--- config.mk ---
export PLATFORM = asap7
export DESIGN_NAME = lsu_mem_master
export DESIGN_NICKNAME = d
export VERILOG_FILES = /design/src/rtl/lsu_mem_master.sv
export SDC_FILE = /design/constraint.sdc
export NUM_CORES = 1
export LEC_CHECK = 0
export ABC_AREA = 0
export BUFFER_PORTS_ARGS = -buffer_cell BUFx4_ASAP7_75t_R
export CORE_MARGIN = 1
export CORE_UTILIZATION = 58
export CORNER = TC
export CTS_BUF_LIST = BUFx8_ASAP7_75t_R
export DETAILED_ROUTE_END_ITERATION = 7
export MAX_ROUTING_LAYER = M5
export PLACE_DENSITY_LB_ADDON = 0.05
export RECOVER_POWER = 25
export SYNTH_ARGS = -nofsm -noshare
export SYNTH_HDL_FRONTEND = slang
export SYNTH_SLANG_ARGS = --single-unit
--- constraint.sdc ---
# times in ps, capacitances in fF
create_clock -name clk -period 570 [get_ports clk]
set_input_delay 114 -clock clk [delete_from_list [all_inputs] [get_ports clk]]
set_output_delay 114 -clock clk [all_outputs]
set_load 0.5 [all_outputs]
--- src/rtl/lsu_mem_master.sv ---
// Load/store unit driving a word-wide synchronous RAM: one request at a time, byte/half/word lanes.
// Optional LSU_MISALIGN_TRAP_EN: misaligned requests skip the RAM and complete at once with rsp_fault.
module lsu_mem_master #(
  parameter int XLEN = 32
) (
  input  logic            clk,
  input  logic            resetn,
  input  logic            req_valid,
  output logic            req_ready,
  input  logic            req_we,
  input  logic [2:0]      req_funct3,
  input  logic [XLEN-1:0] req_addr,
  input  logic [XLEN-1:0] req_wdata,
  output logic            rsp_valid,
  output logic [XLEN-1:0] rsp_rdata,
  output logic            rsp_fault,
  output logic [XLEN-1:0] mem_addr,
  output logic            mem_rstrb,
  input  logic [XLEN-1:0] mem_rdata,
  output logic [XLEN-1:0] mem_wdata,
  output logic [3:0]      mem_wmask
);

  // state | meaning
  // IDLE  | ready for a request; accept drives the RAM command registers
  // ISSUE | RAM samples strobe/mask at the end of this cycle
  // WAIT  | load data on mem_rdata, extended result captured at the edge
  // DONE  | rsp_valid pulse, then back to IDLE
  typedef enum logic [1:0] {IDLE, ISSUE, WAIT, DONE} state_t;

  state_t          state, state_d;
  logic            we_q, we_d;
  logic [2:0]      f3_q, f3_d;
  logic [1:0]      off_q, off_d;
  logic [XLEN-1:0] addr_d, wdata_d, rdata_d, load_ext, st_data;
  logic [3:0]      wmask_d, st_mask;
  logic            rstrb_d, valid_d;
  logic [7:0]      byte_v;
  logic [15:0]     half_v;

  assign req_ready = (state == IDLE);

  always_comb begin
    st_mask = 4'b1111;
    st_data = req_wdata;
    case (req_funct3[1:0])
      2'b00: begin
        st_mask = 4'b0001 << req_addr[1:0];
        st_data = {4{req_wdata[7:0]}};
      end
      2'b01: begin
        st_mask = req_addr[1] ? 4'b1100 : 4'b0011;
        st_data = {2{req_wdata[15:0]}};
      end
      default: ;
    endcase
  end

  always_comb begin
    byte_v   = mem_rdata[{off_q, 3'b000} +: 8];
    half_v   = mem_rdata[{off_q[1], 4'b0000} +: 16];
    load_ext = mem_rdata;
    case (f3_q[1:0])
      2'b00:   load_ext = {{(XLEN-8){~f3_q[2] & byte_v[7]}}, byte_v};
      2'b01:   load_ext = {{(XLEN-16){~f3_q[2] & half_v[15]}}, half_v};
      default: ;
    endcase
  end

`ifdef LSU_MISALIGN_TRAP_EN
  logic fault_d, misaligned;
  assign misaligned = ((req_funct3[1:0] == 2'b01) && req_addr[0]) ||
                      (req_funct3[1] && (req_addr[1:0] != 2'b00));
`endif

  always_comb begin
    state_d = state;
    we_d    = we_q;
    f3_d    = f3_q;
    off_d   = off_q;
    addr_d  = mem_addr;
    wdata_d = mem_wdata;
    rdata_d = rsp_rdata;
    rstrb_d = 1'b0;
    wmask_d = 4'b0000;
    valid_d = 1'b0;
`ifdef LSU_MISALIGN_TRAP_EN
    fault_d = 1'b0;
`endif
    case (state)
      IDLE: begin
        if (req_valid) begin
          we_d  = req_we;
          f3_d  = req_funct3;
          off_d = req_addr[1:0];
`ifdef LSU_MISALIGN_TRAP_EN
          if (misaligned) begin
            state_d = DONE;
            valid_d = 1'b1;
            fault_d = 1'b1;
            rdata_d = '0;
          end else
`endif
          begin
            state_d = ISSUE;
            addr_d  = {req_addr[XLEN-1:2], 2'b00};
            if (req_we) begin
              wmask_d = st_mask;
              wdata_d = st_data;
            end else begin
              rstrb_d = 1'b1;
            end
          end
        end
      end
      ISSUE: begin
        if (we_q) begin
          state_d = DONE;
          valid_d = 1'b1;
          rdata_d = '0;
        end else begin
          state_d = WAIT;
        end
      end
      WAIT: begin
        state_d = DONE;
        valid_d = 1'b1;
        rdata_d = load_ext;
      end
      DONE:    state_d = IDLE;
      default: state_d = IDLE;
    endcase
  end

  always_ff @(posedge clk or negedge resetn) begin
    if (!resetn) begin
      state     <= IDLE;
      we_q      <= 1'b0;
      f3_q      <= 3'b000;
      off_q     <= 2'b00;
      mem_addr  <= '0;
      mem_rstrb <= 1'b0;
      mem_wdata <= '0;
      mem_wmask <= 4'b0000;
      rsp_valid <= 1'b0;
      rsp_rdata <= '0;
    end else begin
      state     <= state_d;
      we_q      <= we_d;
      f3_q      <= f3_d;
      off_q     <= off_d;
      mem_addr  <= addr_d;
      mem_rstrb <= rstrb_d;
      mem_wdata <= wdata_d;
      mem_wmask <= wmask_d;
      rsp_valid <= valid_d;
      rsp_rdata <= rdata_d;
    end
  end

`ifdef LSU_MISALIGN_TRAP_EN
  always_ff @(posedge clk or negedge resetn) begin
    if (!resetn) rsp_fault <= 1'b0;
    else         rsp_fault <= fault_d;
  end
`else
  assign rsp_fault = 1'b0;
`endif

endmodule

==> results.md, run 1 <==
- Status: finished, violations left
- Violated checks: slew limit
- RSZ-0062 raised after global routing: no
- Net switching power figure: 363 uW
- Pre-CTS setup slack: 184 ps
- Initial core utilization: approximately three fifths
- Max_cap viols: 0
- Total internal power: between 700 and 800 uW
- Top delay family on crit path: flip-flops
- Period Utilization, post-route: about three fifths
- IO Pins: ~210
- Syn_area_per_cell: 0.141 um2
- Seq/Total Area, Yosys: 50.8%
- PortBufs: approximately 200
- Overflow after GRT: 0
- Die Area: around 190 um2
- Top layer in use: M5
- Initial drt markers: 142
- Wire per inst: 2.01 um
- Synth Cell Area: 80.6 um2
- Post-synthesis adder-cell area fraction: 0%
- Synth Warn #: 1
- Critical path's slowest cell: DFFASRHQNx1
- First-pass GRT wire length: 3030 um
- CTS Buf Count: 9
- Reg2Reg Setup Slack: 221 ps
- LEAKAGE: 79.3 nW
- CP Buf/Inv Count: 1
- Worst min-delay path class: register to register
- Leading cell type in the layout, fill and taps excluded: BUFx4
- Tmin final: 349 ps
- CP startpoint kind: register
- Final Setup Violations: 0
- Clock root buffer: BUFx8
- Critical path arrival: about 390 ps
- # DRC: 0
- Worst Path Class, Setup: register to register
- Dominant cells by area after synthesis: DFFASRHQNx1 51%, AO21x1 7.9%, INVx1 6.3%
- Post-synthesis compound-gate area fraction: 25.4%
- Slew @ Worst Pin: 402 ps
- Power Dens Cells: 10200 nW/um2
- Max rail drop VDD: 4190 uV
- Placed insts: 936
- Sw frac: roughly a third
- Worst r2r src: off_q[1]$_DFFE_PN0P_
- Final worst slack: around 220 ps
- DR WL M3: 943 um
- Simple-Gate Fraction of Synth Area: roughly 14%
- Most frequent cells in the layout: 202 x BUFx4, 119 x INVx1, 108 x DFFASRHQNx1, 108 x TIEHIx1, 73 x AO21x1
- Flops & latches, synth: 108
- Sink Count: 108
- HPWL Detailed: about 1500 um
- Critical Path End Type: register
- CTS tree: built
- Setup_tns: 0 ps
- DR WL M4: ~250 um
- Fin. max-slew vios: 85
- Largest stage delay on the critical path: 103 ps
- Drt pass-1 iters: 4
- Share of cells above drive strength 1: 40.2%
- Comb pwr share: about half
- Clock latency on the worst-skew pair: 55 ps
- DIE HEIGHT: 13.8 um
- Die W: ~14 um
- Largest family of logic cells by synthesized area: compound AO/OA/AOI/OAI gates
- Worst path required time: 607 ps
- Yosys top cell area share: 50.8%
- Hold EP: mem_wdata[25]$_DFFE_PN0P_
- Final core occ: between 70% and 80%
- Xor/xnor share of the synthesized area: 0.199%
- PostCTS Resize Cnt: 0
- Hold_buf cts: 0
- Fin nets: 964
- Post-Layout Cell Count: 952
- # rows: 43
- Post-Syn Instances: 571
- WL final: approximately 1900 um
- Fillers: ~690
- Final Hold Vio Count: 0
- Reg clk slew, reported paths: 19 ps
- Distinct cell type count after synthesis: 29
- Overall global routing resource usage: 16.1%
- Placer Congestion: a little under 0.6
- Min-Delay Startpoint: mem_wdata[25]$_DFFE_PN0P_
- Post-CTS Setup Inserts: 0
- Layout overhead on the synthesized area: 34.1%
- Core area: 136 um2
- Multi-input logic area: around 31 um2
- Vias per cell: just under 7
- Clock share of power: 12.4%
- Vias in the first global route: about 6000
- Slew HR: -25.5%
- Yosys top cell by area: DFFASRHQNx1
- CTS Buffer Depth: 2
- # H-tree levels: 3
- Total number of vias: 6427
- Register area: slightly above 40 um2
- Crit path max fanout: 18
- Clk_skew: 3.69 ps
- Part of the power in registers: between 30% and 40%
- R2R depth: 5
- CP Cell Sequence: INVx2 -> AO21x2 -> AO32x1 -> AND4x2 -> AO221x2
- ANT cells: 0
- Pin count of the biggest net entering global routing: 85
- Hold Path Stages: 1
- Max Freq: 2870 MHz
- Antenna-violating nets left: 0
- Wl on M2: 607 um
- FF-to-FF End: rsp_rdata[23]$_DFFE_PN0P_
metal layers:
layer  track usage (%)  vias up
M1                   -     2344
M2                27.2     3371
M3                24.7      587
M4                3.81      125
M5                5.06        0
M6                   -        0
M7                   -        -
worst max-delay path by stage:
stage / startpoint / slack, ps / depth (start not counted) / to
after global placement: req_valid / 192 / 7 / mem_wdata[12]$_DFFE_PN0P_
after floorplan: mem_rdata[15] / 287 / 6 / rsp_rdata[19]$_DFFE_PN0P_
after global routing: state[0]$_DFFE_PN0P_ / 212 / 6 / mem_wdata[14]$_DFFE_PN0P_
final: off_q[1]$_DFFE_PN0P_ / 221 / 5 / rsp_rdata[23]$_DFFE_PN0P_
after detailed placement: req_valid / 184 / 7 / mem_wdata[12]$_DFFE_PN0P_
after CTS: state[0]$_DFFE_PN0P_ / 229 / 5 / rsp_rdata[1]$_DFFE_PN0P_
stage by stage:
stage | cell area (um2) | total power [mW] | hold WS (ps)
6_report | 108 | 1.11 | 56.9
5_1_grt | 108 | 1.15 | 59.9
4_1_cts | 108 | 1.11 | 57.7
3_5_place_dp | 106 | 0.975 | 58.3
3_3_place_gp | 106 | 0.964 | 58.2
2_1_floorplan | 85.4 | 0.759 | 56.0
sequential cells by signal (all words and copies together), names as in the netlist:
name	cells
rsp_valid	1
mem_wmask	4
mem_wdata	32
we_q	1
state	2
mem_addr	30
off_q	2
f3_q	3
mem_rstrb	1
rsp_rdata	32
synthesized netlist by cell type (all sizes together):
cell type / number
NOR2: 4
AOI21: 18
OA211: 16
AND3: 13
OR3: 9
OR2: 9
NAND2: 29
DFFASRHQN: 108
TIEHI: 1
AOI221: 8
XOR2: 1
OA21: 25
BUF: 37
AO221: 16
AND4: 1
AOI22: 8
AO32: 11
TIELO: 1
OR4: 1
AO222: 5
AND2: 58
AO21: 74
INV: 118
kinds of logic (layout without fill, tap and decap cells):
family,after synthesis,count (layout)
AO/OA/AOI/OAI,181,181
buffers and inverters,155,341
AND/OR/NAND/NOR,124,124
flip-flops,108,108
other,2,111
XOR/XNOR,1,1
layout make-up:
cell class | instances | share of cell area (%)
sequential | 108 | 37.9
multi-input combinational | 306 | 29.1
timing repair buffer | 207 | 19.5
inverter | 118 | 4.79
tie | 111 | 4.49
tap | 86 | 2.32
clock buffer | 10 | 1.62
clock inverter | 6 | 0.351
power groups by stage:
stage | Combinational, mW | Sequential [mW] | Clock, mW
after floorplan | 0.349 | 0.410 | 0
after global placement | 0.543 | 0.421 | 0
after detailed placement | 0.552 | 0.422 | 0
after CTS | 0.555 | 0.417 | 0.137
after global routing | 0.581 | 0.422 | 0.143
final | 0.553 | 0.417 | 0.137
(Power assumes the default switching activity.)
==> run 2, diff against run 1 <==
CORE_UTILIZATION = 48   (was 58)
clock period = 310 ps   (was 570 ps; I/O delays follow)
==> run 2 against run 1 <==
Net effect: the flow now finishes without violations; critical path type unchanged; critical endpoint is now mem_wdata[16]$_DFFE_PN0P_; fmax up 29%; largest cell class unchanged; non-clock buffer count up 8; final area increased by 1.1%; register-to-register slack worse by 180 ps; total power grew 85%; final cell count increased by 1.7%; global-route usage decreased by 2.0 points.
==> results.md, run 2 (synthesis results as in run 1) <==
- Status: completed
- DIE HEIGHT: roughly 15 um
- Antenna-violating nets left: 0
- Die W: 15.0 um
- # H-tree levels: 3
- Fillers: 927
- # DRC: 0
- Clk_skew: roughly 3.3 ps
- Wire per inst: 2.02 um
- Setup_tns: 0 ps
- Post-CTS Setup Inserts: 0
- Initial drt markers: 184
- Final Setup Violations: 0
- WL final: 1960 um
- Clock root buffer: BUFx8
- Share of cells above drive strength 1: 40.7%
- Leading cell type in the layout, fill and taps excluded: BUFx4
- Final Hold Vio Count: 0
- Clock latency on the worst-skew pair: 56 ps
- HPWL Detailed: 1530 um
- Crit path max fanout: 29
- Worst min-delay path class: input pin to asynchronous set/reset pin
- Vias in the first global route: 6123
- Top Registers: mem_wdata (32), rsp_rdata (32), mem_addr (30)
- Max_cap viols: 0
- Reg clk slew, reported paths: 20 ps
- Worst Path Class, Setup: register to register
- Fin. max-slew vios: 0
- Worst path required time: 347 ps
- Placed insts: 952
- Period Utilization, post-route: between 80% and 90%
- CTS Buf Count: 9
- Largest stage delay on the critical path: 82 ps
- Overflow after GRT: 0
- CTS Buffer Depth: 2
- CP Depth: 4
- Slew @ Worst Pin: roughly 170 ps
- Max rail drop VDD: around 5400 uV
- PostCTS Resize Cnt: 0
- IO Pins: 207
- Final instance area: 109 um2
- Critical Path End Type: register
- Slew HR: 45.7%
- CP startpoint kind: register
- CP Buf/Inv Count: 0
- Power Dens Cells: 18700 nW/um2
- Fin nets: around 970
- Total number of vias: between 6000 and 7000
- Top delay family on crit path: flip-flops
- Critical path's slowest cell: DFFASRHQNx1
- Drt pass-1 iters: 4
- ANT cells: 0
- Pin count of the biggest net entering global routing: 46
- FF-to-FF End: mem_wdata[16]$_DFFE_PN0P_
- PortBufs: 203
- Max Freq: 3700 MHz
- Critical path arrival: 308 ps
- Die Area: 224 um2
- # rows: 47
- Reg2Reg Setup Slack: 40 ps
- CP Cell Sequence: AND3x1 -> AND2x2 -> OA211x2 -> AOI21x1
- Tmin final: 270 ps
- First-pass GRT wire length: ~3100 um
- R2R depth: 4
- Worst r2r src: state[0]$_DFFE_PN0P_
- Layout overhead on the synthesized area: 35.6%
- Hold_buf cts: 0
- Initial core utilization: 49.2%
- Overall global routing resource usage: 14.1%
- Vias per cell: 6.64
- Post-placement cell area: 107 um2
- Most frequent cells in the layout: 202 x BUFx4, 119 x INVx1, 108 x DFFASRHQNx1, 108 x TIEHIx1, 73 x AO21x1
- Core area: 164 um2
- Sink Count: 108
- Post-Layout Cell Count: 968
- CTS tree: built
- Placer Congestion: 0.654
- LEAKAGE: about 80 nW
- RSZ-0062 raised after global routing: no
==> run 2: cell types whose count changed in the layout (fill, tap and decap cells not counted), sizes merged <==
cell / change
BUF: +7
CKINVDC: +1
==> run 2: how the worst max path moves through the flow <==
stage | to | startpoint | slack, ps
after global routing | mem_wdata[16]$_DFFE_PN0P_ | state[0]$_DFFE_PN0P_ | 32
final | mem_wdata[16]$_DFFE_PN0P_ | state[0]$_DFFE_PN0P_ | 40
after global placement | mem_wdata[24]$_DFFE_PN0P_ | req_valid | 42
after CTS | rsp_rdata[6]$_DFFE_PN0P_ | state[1]$_DFFE_PN0P_ | 42
after floorplan | rsp_rdata[19]$_DFFE_PN0P_ | off_q[1]$_DFFE_PN0P_ | 50
after detailed placement | mem_wdata[28]$_DFFE_PN0P_ | req_valid | 37
==> run 2: final cells by class <==
class / count / area (um2) / area share, %
Sequential cell: 108 / 40.9 / 37.4
Multi-Input combinational cell: 306 / 31.5 / 28.8
Timing Repair Buffer: 215 / 21.8 / 20.0
Inverter: 118 / 5.18 / 4.73
Tie cell: 111 / 4.86 / 4.44
Tap cell: 94 / 2.74 / 2.51
Clock buffer: 9 / 1.57 / 1.44
Clock inverter: 7 / 0.729 / 0.667
==> run 2: where the power goes <==
part           total (mW)  switching, mW  internal, mW
Combinational        1.04          0.439         0.598
Sequential          0.758         0.0932         0.665
Clock               0.252          0.143         0.109
==> run 2: metrics by stage <==
| stage | hold WS (ps) | util, % | worst slack (ps) | total power [mW] |
|---|---|---|---|---|
| after floorplan | 40.8 | - | 50.0 | 1.40 |
| after global placement | 58.1 | 65.5 | 41.8 | 1.80 |
| after detailed placement | 58.0 | 65.5 | 37.2 | 1.81 |
| after CTS | 18.3 | 66.9 | 42.1 | 2.06 |
| after global routing | 29.1 | 66.8 | 32.3 | 2.13 |
| final | 24.9 | 66.8 | 39.7 | 2.05 |
==> run 2: per-layer routing <==
layer / wire (um) / vias to the layer above / part of all wire, % / track usage, %
M7: 0 / - / 0 / -
M1: - / 2360 / - / -
M5: 134 / 0 / 6.8 / 5.18
M4: 211 / 122 / 11 / 3.62
M2: 692 / 3422 / 35 / 24.0
M6: 0 / 0 / 0 / -
M3: 921 / 521 / 47 / 20.7
==> run 3, diff against run 2 <==
CORE_UTILIZATION = 53   (was 48)
clock period = 275 ps   (was 310 ps; I/O delays follow)
==> run 3 against run 2 <==
Net effect: combinational power up 14%; critical endpoint is now rsp_rdata[27]$_DFFE_PN0P_; clock skew down 0.16 ps; highest routed layer unchanged; register-to-register slack worse by 34 ps; core utilization up 7.3 points; largest cell class unchanged.
==> results.md, run 3 (synthesis results as in run 1) <==
- Post-placement cell area: about 110 um2
- Max Freq: 3720 MHz
- Hold_buf cts: 0
- Max_cap viols: 0
- Slew HR: 43.9%
- Critical Path End Type: register
- DIE HEIGHT: 14.3 um
- Die Area: 205 um2
- # DRC: 0
- CTS tree: built
- Comb pwr share: roughly 51%
- Sink Count: between 100 and 150
- Initial core utilization: 54.1%
- Worst Path Class, Setup: register to register
- Layout overhead on the synthesized area: 36.9%
- Vias per cell: 6.64
- Slew @ Worst Pin: 180 ps
- Critical path arrival: approximately 310 ps
- HPWL Detailed: 1540 um
- Drt pass-1 iters: 5
- Setup_tns: 0 ps
- Worst min-delay path class: input pin to asynchronous set/reset pin
- Status: completed
- # rows: 45
- Fin. max-slew vios: 0
- Clock latency on the worst-skew pair: 55 ps
- Period Utilization, post-route: 97.8%
- Multi-input logic area: 31.5 um2
- Total internal power: 1.59 mW
- Antenna-violating nets left: 0
- Pin count of the biggest net entering global routing: 38
- Top Registers: mem_wdata (32), rsp_rdata (32), mem_addr (30)
- Crit path max fanout: 16
- Sw frac: 32.5%
- Clock share of power: 12.9%
- Fin nets: around 980
- Pre-CTS setup slack: 7.07 ps
- IO Pins: 207
- LEAKAGE: 82.2 nW
- ANT cells: 0
- CP startpoint kind: register
- Final Hold Vio Count: 0
- Post-CTS Setup Inserts: 0
- Initial drt markers: 186
- Wire per inst: 1.98 um
- Overall global routing resource usage: between 10% and 20%
- Most frequent cells in the layout: 202 x BUFx4, 118 x INVx1, 108 x DFFASRHQNx1, 108 x TIEHIx1, 73 x AO21x1
- Total number of vias: 6456
- Clk_skew: 3.13 ps
- Hold_ws: 18.0 ps
- Register area: 40.9 um2
- Leading cell type in the layout, fill and taps excluded: BUFx4
- Share of cells above drive strength 1: 41.4%
- Net switching power figure: 765 uW
- Clock root buffer: BUFx8
- # H-tree levels: 3
- Vias in the first global route: 6215
- Post-Layout Cell Count: 973
- CTS Buf Count: 9
- Max rail drop VDD: 5560 uV
- First-pass GRT wire length: just over 3000 um
- Power Dens Cells: approximately 21000 nW/um2
- Fillers: 816
- Reg clk slew, reported paths: about 20 ps
- CTS Buffer Depth: 2
- Tmin final: approximately 270 ps
- Die W: 14.3 um
- Overflow after GRT: 0
- Part of the power in registers: between 30% and 40%
- PortBufs: ~200
- Placer Congestion: 0.631
- Worst path required time: 313 ps
- Core area: ~150 um2
- Final instance area: 110 um2
- PostCTS Resize Cnt: 0
- Final Setup Violations: 0
- WL final: 1920 um
- Final worst slack: 6.13 ps
- Placed insts: 956
run 3: worst paths after layout:
path / from / end / slack, ps / depth (start not counted)
max: off_q[1]$_DFFE_PN0P_ / rsp_rdata[27]$_DFFE_PN0P_ / 6 / 5
min: resetn / mem_addr[24]$_DFFE_PN0P_ / 18 / 1
max reg2reg: off_q[1]$_DFFE_PN0P_ / rsp_rdata[27]$_DFFE_PN0P_ / 6 / 5
min reg2reg: mem_wdata[26]$_DFFE_PN0P_ / mem_wdata[26]$_DFFE_PN0P_ / 57 / 1
max in group asynchronous: resetn / mem_addr[26]$_DFFE_PN0P_ / 106 / 2
min in group clk: req_we / mem_rstrb$_DFF_PN0_ / 25 / 2
run 3: metrics by stage:
| stage | power [mW] | utilization, % |
|---|---|---|
| CTS | 2.36 | 74.2 |
| global route | 2.44 | 74.1 |
| detailed placement | 2.06 | 72.5 |
| floorplan | 1.57 | - |
| finish | 2.35 | 74.1 |
| global placement | 2.04 | 72.5 |
run 3: area by class of cell:
type	instances	area share, %
sequential	108	37.1
multi-input combinational	306	28.5
timing repair buffer	224	20.6
inverter	118	4.69
tie	111	4.40
tap	90	2.38
clock buffer	11	1.74
clock inverter	5	0.568
run 3: worst max-delay path, cell delays in order, from the launching register on:
cell and delay (ps):
DFFASRHQNx1 79, INVx2 23, AO21x2 27, AO32x1 26, AND4x2 59, AO221x2 35
run 3: metal layers:
| layer | wire length (um) | global-route usage, % | share of wire (%) |
|---|---|---|---|
| M7 | 0 | - | 0 |
| M6 | 0 | - | 0 |
| M5 | 107 | 4.60 | 5.6 |
| M4 | 238 | 3.62 | 12 |
| M3 | 933 | 23.3 | 49 |
| M2 | 644 | 25.6 | 33 |
run 3: power by group through the flow:
stage	logic (mW)	clock network (mW)	registers [mW]
2_1_floorplan	0.723	0	0.850
3_3_place_gp	1.18	0	0.862
3_5_place_dp	1.19	0	0.866
4_1_cts	1.20	0.307	0.855
5_1_grt	1.25	0.321	0.865
6_report	1.19	0.304	0.854
